$ cat src/rtl/shift_capture_ctrl.sv
// Frame controller for an external 8-bit serial-in shift register: clears it,
// shifts FRAME_BITS serial bits in MSB-first, then captures the parallel value.
module shift_capture_ctrl #(
    parameter int FRAME_BITS = 8
) (
    input  logic       clk,
    input  logic       reset,
    input  logic       start,
    input  logic       serial_in,
    input  logic [7:0] sr_data,
    input  logic       out_ready,
    input  logic       clear_overrun,
    output logic       sr_reset_n,
    output logic       sr_shift_enable,
    output logic       sr_data_in,
    output logic       out_valid,
    output logic [7:0] out_data,
    output logic       busy,
    output logic       overrun,
    output logic [1:0] fsm_state
);

    // Output handshake: a frame is transferred on any edge where out_valid and
    // out_ready are both high; out_data holds steady until that edge.

    typedef enum logic [1:0] {
        IDLE    = 2'd0,
        CLEAR   = 2'd1,
        SHIFT   = 2'd2,
        CAPTURE = 2'd3
    } state_t;

    localparam logic [3:0] LAST_COUNT = 4'(FRAME_BITS - 1);
    localparam logic [7:0] FRAME_MASK = 8'((9'd1 << FRAME_BITS) - 9'd1);

    state_t     state;
    state_t     state_next;
    logic [3:0] count;
    logic [3:0] count_next;
    logic       capture;
    logic       drop;

    always_ff @(posedge clk) begin
        if (reset) begin
            state <= IDLE;
            count <= 4'd0;
        end else begin
            state <= state_next;
            count <= count_next;
        end
    end

    always_comb begin
        state_next = state;
        count_next = count;
        case (state)
            IDLE: begin
                if (start) state_next = CLEAR;
            end
            CLEAR: begin
                count_next = 4'd0;
                state_next = SHIFT;
            end
            SHIFT: begin
                // Counter parks at the last index rather than wrapping past it.
                if (count == LAST_COUNT) begin
                    state_next = CAPTURE;
                end else begin
                    count_next = count + 4'd1;
                end
            end
            CAPTURE: begin
                state_next = IDLE;
            end
            default: begin
                state_next = IDLE;
                count_next = 4'd0;
            end
        endcase
    end

    assign sr_reset_n      = !reset && (state != CLEAR);
    assign sr_shift_enable = !reset && (state == SHIFT);
    assign sr_data_in      = (state == SHIFT) ? serial_in : 1'b0;
    assign busy            = !reset && (state != IDLE);
    assign fsm_state       = state;

    assign capture = (state == CAPTURE);
    assign drop    = capture && out_valid && !out_ready;

    always_ff @(posedge clk) begin
        if (reset) begin
            out_valid <= 1'b0;
            out_data  <= 8'h00;
            overrun   <= 1'b0;
        end else begin
            if (capture) begin
                if (!drop) begin
                    out_data  <= sr_data & FRAME_MASK;
                    out_valid <= 1'b1;
                end
            end else if (out_valid && out_ready) begin
                out_valid <= 1'b0;
            end
            // A drop on the same edge as a clear leaves the flag set.
            if (drop) begin
                overrun <= 1'b1;
            end else if (clear_overrun) begin
                overrun <= 1'b0;
            end
        end
    end

endmodule
$ cat config.mk
export PLATFORM = asap7
export DESIGN_NAME = shift_capture_ctrl
export DESIGN_NICKNAME = d
export VERILOG_FILES = /design/src/rtl/shift_capture_ctrl.sv
export SDC_FILE = /design/constraint.sdc
export NUM_CORES = 1
export LEC_CHECK = 0
export ABC_CLOCK_PERIOD_IN_PS = 260
export BUFFER_PORTS_ARGS = -buffer_cell BUFx2_ASAP7_75t_R
export CELL_PAD_IN_SITES_DETAIL_PLACEMENT = 1
export CELL_PAD_IN_SITES_GLOBAL_PLACEMENT = 1
export CORE_MARGIN = 1
export CORE_UTILIZATION = 37
export CORNER = TC
export DETAILED_ROUTE_END_ITERATION = 6
export PLACE_DENSITY_LB_ADDON = 0.1
export SYNTH_ARGS = -nofsm -noshare
export SYNTH_HDL_FRONTEND = slang
export SYNTH_SLANG_ARGS = --single-unit
$ cat constraint.sdc
# times in ps, capacitances in fF
create_clock -name clk -period 260 [get_ports clk]
set_input_delay 26 -clock clk [delete_from_list [all_inputs] [get_ports clk]]
set_output_delay 26 -clock clk [all_outputs]
set_load 10 [all_outputs]
==> results.json, run 1 <==
{
  "timing_hold_violations_final": 0,
  "post_synth_instance_area_um2": 10.8,
  "worst_ir_drop_vdd_uv": 4760,
  "fraction_of_the_mapped_netlist_area_in_simple_logic_gates_pct": 22.2,
  "detail_route.vias_per_cell": 5.44,
  "timing.hold.worst_endpoint": "overrun$_SDFFE_PP0P_",
  "ys.flop_type": "DFFHQNx1_ASAP7_75t_R",
  "insertion_delay_of_the_later_clocked_pin_in_the_worst_skew_pair_ps": 43,
  "hold_ws_ps": 5.68,
  "worstReg2RegEnd": "out_data[2]$_SDFFE_PP0P_",
  "fmaxAchievable_mhz": 4250,
  "post-route-min-period_ps": 235,
  "die-area_um2": 54.9,
  "clockRootBuffer": "BUFx2_ASAP7_75t_R",
  "post-cts-setup-buffer-count": 0,
  "synth_seq_cells": 16,
  "post_synth.cell_area_avg_um2": 0.130,
  "place.detailed.hpwl_um": 172,
  "rsz0062_at_grt": "false",
  "r2r_slack_ps": 58,
  "setup.worst_path.start_class": "flop",
  "relSlewSlack_pct": 72.7,
  "clock_buffers_created_by_tritoncts": 3,
  "largest_family_of_logic_cells_by_synthesized_area": "simple AND/OR/NAND/NOR gates",
  "setup.worst_path.end_class": "output port",
  "crit_path_max_fanout": 9,
  "cts_repair_resize_count": 0,
  "grt_total_usage_pct": 5.27,
  "asyncSetResetFlopFracSynth_pct": 0,
  "drt_antenna_net_count": 0,
  "clkSinkCount": 16,
  "cp_cell_sequence": "INVx2 > OA21x2 > BUFx2",
  "final.fill_count": 209,
  "ctsHtreeMaxLevel": 1,
  "grt_pass1_vias": 864,
  "cp.required_ps": 234,
  "nNetsFinal": 129,
  "critical_path_start": "fsm_state[1]$_SDFFE_PP0P_",
  "setup-violations-final": 0,
  "cts_tree": "done",
  "bufs_on_longest_clock_path": 2,
  "drtIter0Drc": 11,
  "initial_utilization_pct": 39.4,
  "worst_slew_pin_slew_ps": 87.3,
  "reg2regPathDepth": 3,
  "maxSlewViolCount": 0,
  "port_buffers": 29,
  "grt_start_max_net_pins": 16,
  "postSynthCellCount": 83,
  "gp_congestion": 0.478,
  "height_of_the_chip_um": 7.41,
  "finalClockSkew_ps": 3.19,
  "finalCritPeriodShare_pct": 90.5,
  "grt_pass1_wl_um": 357,
  "drive_above_1_share_pct": 49.6,
  "synth_cell_types": 21,
  "outcome": "finished, final reports clean",
  "worstPathArrival_ps": 209,
  "max_capacitance_violation_count": 0,
  "worstReg2RegStart": "fsm_state[1]$_SDFFE_PP0P_",
  "rows": 19,
  "yosys.area_share.adder_pct": 0,
  "routed-via-count": 821,
  "clkSlewWorstSetupHoldPaths_ps": 27,
  "detail_route.first_pass.iterations": 2,
  "whs_path_depth": 3,
  "setup_tns_ps": 0,
  "area_growth_syn_to_layout_pct": 28.6,
  "io-pin-count": 30,
  "route.final.wire_length_um": 211,
  "highest_cell_delay_on_the_worst_timing_path_ps": 67,
  "core_um2": 27.4,
  "timing.hold.worst.class": "in2reg",
  "min_from": "clear_overrun",
  "critPathSlowestCell": "DFFHQNx1_ASAP7_75t_R",
  "wl_per_cell_um": 1.40,
  "holdBufCountCts": 1,
  "static_leak_nw": 12.6,
  "setup.worst_path.class": "reg2out",
  "sequential_share_of_the_synthesized_area_pct": 43.1,
  "die_outline_width_um": 7.41,
  "yosysWarnings": 1,
  "xor_and_xnor_area_share_after_synthesis_pct": 0,
  "cellPowerDensity_mw_per_mm2": 11000,
  "synth_compound_gate_area_share_pct": 22.0,
  "synthesis.nets": 97,
  "globalRouteOverflowTotal": 0,
  "insertedDiodeCount": 0,
  "route.detailed.drc": 0
}
-- area by class of cell --
cell class	instances	area (µm²)	area share, %
Timing Repair Buffer	32	2.36	17.0
Sequential cell	16	4.67	33.5
Multi-Input combinational cell	45	4.78	34.4
Tap cell	38	1.11	7.97
Inverter	17	0.773	5.56
Clock buffer	3	0.219	1.57
-- per-stage QoR --
stage               total power, W  worst slack [ps]  util [%]  area [µm²]  std cells
floorplan                 0.000115              39.9         -        10.8         83
global placement          0.000123              64.6      49.7        13.6        147
detailed placement        0.000123              58.5      49.7        13.6        147
CTS                       0.000154              24.1      50.7        13.9        151
global route              0.000158              16.0      50.7        13.9        151
finish                    0.000153              24.8      50.7        13.9        151
-- flip-flops by register name, indices dropped and copies added (netlist names) --
register,flops
out_data,8
out_valid,1
count,4
fsm_state,2
overrun,1
-- worst max-delay path by stage --
| stage | end | slack (ps) | cells past startpoint |
|---|---|---|---|
| 5_1_grt | sr_reset_n | 16 | 3 |
| 6_report | sr_reset_n | 25 | 3 |
| 3_5_place_dp | out_data[6]$_SDFFE_PP0P_ | 58 | 3 |
| 4_1_cts | sr_reset_n | 24 | 3 |
| 2_1_floorplan | count[3]$_SDFFE_PP0P_ | 40 | 5 |
| 3_3_place_gp | out_data[3]$_SDFFE_PP0P_ | 65 | 3 |
-- Yosys cell counts (3+ instances only) --
cell	count	area (µm²)
AND3x1_ASAP7_75t_R	4	0.350
BUFx6f_ASAP7_75t_R	3	0.437
DFFHQNx1_ASAP7_75t_R	16	4.67
INVx1_ASAP7_75t_R	15	0.656
NOR2x1_ASAP7_75t_R	3	0.262
OA211x2_ASAP7_75t_R	10	1.17
OA21x2_ASAP7_75t_R	3	0.306
OR3x1_ASAP7_75t_R	10	0.875
-- cell usage in the layout (no fill, tap or decap) --
master,count
AOI21x1_ASAP7_75t_R,1
OA21x2_ASAP7_75t_R,3
OAI21x1_ASAP7_75t_R,2
NOR2x1_ASAP7_75t_R,3
AND2x2_ASAP7_75t_R,2
INVx1_ASAP7_75t_R,15
OA221x2_ASAP7_75t_R,1
NOR3x1_ASAP7_75t_R,1
OA211x2_ASAP7_75t_R,10
INVx2_ASAP7_75t_R,2
OR3x1_ASAP7_75t_R,10
OR2x2_ASAP7_75t_R,2
BUFx2_ASAP7_75t_R,33
AO211x2_ASAP7_75t_R,1
DFFHQNx1_ASAP7_75t_R,16
AND3x1_ASAP7_75t_R,4
OR4x1_ASAP7_75t_R,2
BUFx3_ASAP7_75t_R,2
AND4x1_ASAP7_75t_R,2
AO21x1_ASAP7_75t_R,1
-- report_power, final --
group	leakage, nW	switching [W]	internal (W)
clock	0.205	0.0000214	0.0000120
sequential	3.53	0.00000244	0.0000774
combinational	8.85	0.0000264	0.0000136
total	12.6	0.0000502	0.000103
-- critical path: cells and delay by family, from the launching register on --
family | cells | cell delay (ps)
flops | 1 | 67
compound gates | 1 | 31
buf+inv | 2 | 66
-- metal layers --
layer,wire length [µm],share of wire [%],track usage [%],vias to the layer above
M7,0,0,0,-
M6,0,0,0,0
M4,22,10,3.19,21
M1,-,-,-,342
M2,85,40,11.4,413
M5,16,7.6,2.77,0
M3,87,41,8.94,45
-- logic make-up after synthesis --
family	after synthesis
flops	16
compound gates	19
buf+inv	22
simple gates	26
(Power assumes the default switching activity.)
==> inputs of run 2 (changes only) <==
- BUFFER_PORTS_ARGS: -buffer_cell BUFx2_ASAP7_75t_R -> -buffer_cell BUFx3_ASAP7_75t_R
- PLACE_DENSITY: not set -> 0.84
- PLACE_DENSITY_LB_ADDON: 0.1 -> not set
==> results.json, run 2 (synthesis gave the netlist of run 1 again) <==
{
  "outcome": "finished, final reports clean",
  "highest_cell_delay_on_the_worst_timing_path_ps": 59,
  "setup.worst_path.class": "reg2out",
  "holdBufCountCts": 1,
  "min_from": "reset",
  "timing_hold_violations_final": 0,
  "finalClockSkew_ps": 3.29,
  "setup.worst_path.end_class": "output port",
  "max_flop_register": "out_data",
  "clockRootBuffer": "BUFx2_ASAP7_75t_R",
  "fmaxAchievable_mhz": 4200,
  "cellPowerDensity_mw_per_mm2": 11400,
  "nNetsFinal": 129,
  "comb_power_share_pct": 26.1,
  "core_um2": 27.4,
  "die_outline_width_um": 7.41,
  "clkSinkCount": 16,
  "worst_ir_drop_vdd_uv": 3920,
  "hold_ws_ps": 3.62,
  "rows": 19,
  "cts_tree": "done",
  "insertedDiodeCount": 0,
  "routed-via-count": 823,
  "route.final.wire_length_um": 216,
  "insertion_delay_of_the_later_clocked_pin_in_the_worst_skew_pair_ps": 44,
  "grt_pass1_wl_um": 359,
  "power.clock.fraction_pct": 25.5,
  "setup-violations-final": 0,
  "port_buffers": 29,
  "bufs_on_longest_clock_path": 2,
  "globalRouteOverflowTotal": 0,
  "timing.hold.worst.class": "in2reg",
  "setup.worst_path.start_class": "flop",
  "drive_above_1_share_pct": 50.0,
  "post-route-min-period_ps": 238,
  "p_sw_w": 0.0000522,
  "setup_tns_ps": 0,
  "cp.required_ps": 234,
  "r2r_slack_ps": 63,
  "largest_register_ffs": 8,
  "wl_per_cell_um": 1.42,
  "io-pin-count": 30,
  "worstReg2RegStart": "fsm_state[1]$_SDFFE_PP0P_",
  "critPathSlowestCell": "DFFHQNx1_ASAP7_75t_R",
  "height_of_the_chip_um": 7.41,
  "critical_path_start": "fsm_state[0]$_SDFFE_PP0P_",
  "final_common_cell": "BUFx3_ASAP7_75t_R",
  "max_capacitance_violation_count": 0,
  "place.detailed.hpwl_um": 174,
  "clock_buffers_created_by_tritoncts": 3,
  "grt_pass1_vias": 836,
  "post-cts-setup-buffer-count": 0,
  "cts_repair_resize_count": 0,
  "drtIter0Drc": 16,
  "cp_cell_sequence": "BUFx3 > INVx2 > OA21x2 > BUFx3",
  "swShare_pct": 31.7,
  "grt_total_usage_pct": 5.39,
  "ctsHtreeMaxLevel": 1,
  "detail_route.vias_per_cell": 5.41,
  "route.detailed.drc": 0,
  "gp_congestion": 0.485,
  "finalCritPeriodShare_pct": 91.5,
  "grt_start_max_net_pins": 16,
  "die-area_um2": 54.9,
  "maxSlewViolCount": 0,
  "worstPathArrival_ps": 212,
  "power_report.internal_total_w": 0.000113,
  "area_growth_syn_to_layout_pct": 33.6,
  "static_leak_nw": 14.1,
  "critical_path_s_most_frequent_cell": "BUFx3_ASAP7_75t_R",
  "most_used_cells_in_the_layout_excluding_fill_and_tap_cells": "31 x BUFx3_ASAP7_75t_R, 16 x DFFHQNx1_ASAP7_75t_R, 15 x INVx1_ASAP7_75t_R, 10 x OR3x1_ASAP7_75t_R, 10 x OA211x2_ASAP7_75t_R",
  "initial_utilization_pct": 39.4,
  "detail_route.first_pass.iterations": 2,
  "crit_path_max_fanout": 9,
  "drt_antenna_net_count": 0,
  "worst_slew_pin_slew_ps": 87.4,
  "rsz0062_at_grt": "false",
  "relSlewSlack_pct": 72.7,
  "clkSlewWorstSetupHoldPaths_ps": 28,
  "power.sequential.fraction_pct": 48.4
}
## run 2: cell types whose count changed in the layout (fill, tap and decap cells not counted), sizes merged
| cell | previous run | this run |
|---|---|---|
| BUF | 35 | 36 |
## run 2: path summary, 6_finish.rpt
path                         endpoint  cells after the start
max                              busy                      4
min            out_valid$_SDFFE_PP0P_                      3
max reg2reg  out_data[1]$_SDFFE_PP0P_                      3
min reg2reg     count[3]$_SDFFE_PP0P_                      2
## run 2: through the flow
step	area (µm²)	total power, W	worst slack [ps]	util [%]	instances
after global routing	14.4	0.000170	11.1	52.7	152
after CTS	14.4	0.000166	19.2	52.7	152
after detailed placement	14.0	0.000126	62.4	51.2	147
after global placement	14.0	0.000126	64.7	51.2	147
after floorplan	10.8	0.000115	39.9	-	83
final	14.4	0.000165	22.1	52.7	152
## run 2: area by class of cell
| type | count | area, µm² |
|---|---|---|
| Clock buffer | 4 | 0.335 |
| Tap cell | 38 | 1.11 |
| Fill cell | 213 | 13.0 |
| Timing Repair Buffer | 32 | 2.78 |
| Multi-Input combinational cell | 45 | 4.78 |
| Inverter | 17 | 0.773 |
| Sequential cell | 16 | 4.67 |
## run 2: power by group through the flow
stage / Clock, W / Sequential (W) / Combinational [W]
global route: 0.0000452 / 0.0000799 / 0.0000445
CTS: 0.0000428 / 0.0000798 / 0.0000433
floorplan: 0 / 0.0000823 / 0.0000332
global placement: 0 / 0.0000829 / 0.0000428
finish: 0.0000421 / 0.0000798 / 0.0000430
detailed placement: 0 / 0.0000829 / 0.0000430
## run 2: worst max-delay path: cells and delay by family, from the launching register on
family / cells / cell delay (ps)
buffers and inverters: 3 / 80
flip-flops: 1 / 59
AO/OA/AOI/OAI: 1 / 28
## run 2: routing by layer
metal | track usage [%] | up-vias | wire length (µm)
M1 | - | 343 | -
M2 | 11.7 | 422 | 89
M3 | 9.31 | 44 | 93
M4 | 2.87 | 14 | 20
M5 | 3.02 | 0 | 13
M6 | 0 | 0 | 0
M7 | 0 | - | 0
==> inputs of run 3 (changes only) <==
- RECOVER_POWER: not set -> 100
==> results.json, run 3 (synthesis gave the netlist of run 1 again) <==
{
  "die-area_um2": 54.9,
  "wl_per_cell_um": 1.43,
  "cts_tree": "done",
  "setup_tns_ps": 0,
  "io-pin-count": 30,
  "grt_pass1_wl_um": 359,
  "cp.required_ps": 234,
  "insertion_delay_of_the_later_clocked_pin_in_the_worst_skew_pair_ps": 44,
  "static_leak_nw": 13.3,
  "area_growth_syn_to_layout_pct": 31.7,
  "finalCritPeriodShare_pct": 93.1,
  "drive_above_1_share_pct": 49.1,
  "route.m3.wl_um": 93,
  "setup.worst_path.start_class": "flop",
  "finalClockSkew_ps": 3.28,
  "detail_route.first_pass.iterations": 2,
  "globalRouteOverflowTotal": 0,
  "dp_worst_setup_slack_ps": 62.4,
  "post-cts-setup-buffer-count": 0,
  "setup.worst_path.class": "reg2out",
  "clkSlewWorstSetupHoldPaths_ps": 28,
  "detail_route.vias_per_cell": 5.41,
  "worstPathArrival_ps": 216,
  "cts_repair_resize_count": 0,
  "cellPowerDensity_mw_per_mm2": 11500,
  "route.detailed.drc": 0,
  "grt_total_usage_pct": 5.39,
  "fmaxAchievable_mhz": 4130,
  "timing.hold.worst.class": "in2reg",
  "maxSlewViolCount": 0,
  "min_from": "reset",
  "critical_path_start": "fsm_state[1]$_SDFFE_PP0P_",
  "drtIter0Drc": 18,
  "critPathSlowestCell": "DFFHQNx1_ASAP7_75t_R",
  "timing_hold_violations_final": 0,
  "drt_antenna_net_count": 0,
  "clkSinkCount": 16,
  "highest_cell_delay_on_the_worst_timing_path_ps": 64,
  "place.detailed.hpwl_um": 174,
  "routed-via-count": 822,
  "setup-violations-final": 0,
  "port_buffers": 29,
  "height_of_the_chip_um": 7.41,
  "route.final.wire_length_um": 217,
  "most_used_cells_in_the_layout_excluding_fill_and_tap_cells": "18 x BUFx3_ASAP7_75t_R, 17 x BUFx2_ASAP7_75t_R, 16 x INVx1_ASAP7_75t_R, 16 x DFFHQNx1_ASAP7_75t_R",
  "initial_utilization_pct": 39.4,
  "die_outline_width_um": 7.41,
  "largest_register_ffs": 8,
  "post-route-min-period_ps": 242,
  "post-route-worst-setup-slack_ps": 17.9,
  "bufs_on_longest_clock_path": 2,
  "maxUsedRoutingLayer": "M5",
  "grt_pass1_vias": 836,
  "fin_util_pct": 51.9,
  "clockRootBuffer": "BUFx2_ASAP7_75t_R",
  "rows": 19,
  "crit_path_max_fanout": 9,
  "clock_buffers_created_by_tritoncts": 3,
  "nNetsFinal": 129,
  "holdBufCountCts": 1,
  "worstReg2RegStart": "out_valid$_SDFFE_PP0P_",
  "cp_cell_sequence": "INVx1 > AND3x1 > BUFx2",
  "ctsHtreeMaxLevel": 1,
  "gp_congestion": 0.485,
  "detail_route.wirelength.m2_um": 90,
  "m4_wirelength_um": 20,
  "max_flop_register": "out_data",
  "rsz0062_at_grt": "false",
  "max_capacitance_violation_count": 0,
  "outcome": "finished, final reports clean",
  "core_um2": 27.4,
  "final_common_cell": "BUFx3_ASAP7_75t_R",
  "worst_slew_pin_slew_ps": 87.2,
  "insertedDiodeCount": 0,
  "grt_start_max_net_pins": 16,
  "setup.worst_path.end_class": "output port",
  "relSlewSlack_pct": 72.7,
  "worst_ir_drop_vdd_uv": 3790
}
run 3: stage by stage:
stage                     power [W]  instances  hold slack (ps)  cell area, µm²
after global placement     0.000126        147             39.5            14.0
after global routing       0.000168        152             1.39            14.2
after detailed placement   0.000126        147             39.5            14.0
after floorplan            0.000115         83             20.7            10.8
final                      0.000164        152             3.62            14.2
after CTS                  0.000166        152             2.67            14.4
run 3: cell type report:
| cell class | instances | area (µm²) |
|---|---|---|
| Timing Repair Buffer | 32 | 2.60 |
| Tap cell | 38 | 1.11 |
| Sequential cell | 16 | 4.67 |
| Clock buffer | 4 | 0.335 |
| Inverter | 17 | 0.758 |
| Fill cell | 217 | 13.2 |
| Multi-Input combinational cell | 45 | 4.78 |
run 3: final timing paths:
| path | to | slack, ps | cells after the start |
|---|---|---|---|
| setup / recovery | sr_shift_enable | 18 | 3 |
| hold / removal | out_valid$_SDFFE_PP0P_ | 4 | 3 |
| setup reg to reg | out_data[1]$_SDFFE_PP0P_ | 65 | 3 |
| hold reg to reg | count[3]$_SDFFE_PP0P_ | 67 | 2 |
run 3: worst max-delay path, delay by kind of cell, from the launching register on:
family	cells	cell delay [ps]
buf+inv	2	75
flops	1	64
simple gates	1	32
run 3: metal layers:
| metal | vias up | GRT usage, % |
|---|---|---|
| M1 | 343 | - |
| M2 | 421 | 11.7 |
| M3 | 44 | 9.31 |
| M4 | 14 | 2.87 |
| M5 | 0 | 3.02 |
| M6 | 0 | 0 |
| M7 | - | 0 |
run 3: report_power, final:
group	switching, W	internal [W]
clock	0.0000232	0.0000189
combinational	0.0000266	0.0000153
sequential	0.00000225	0.0000774
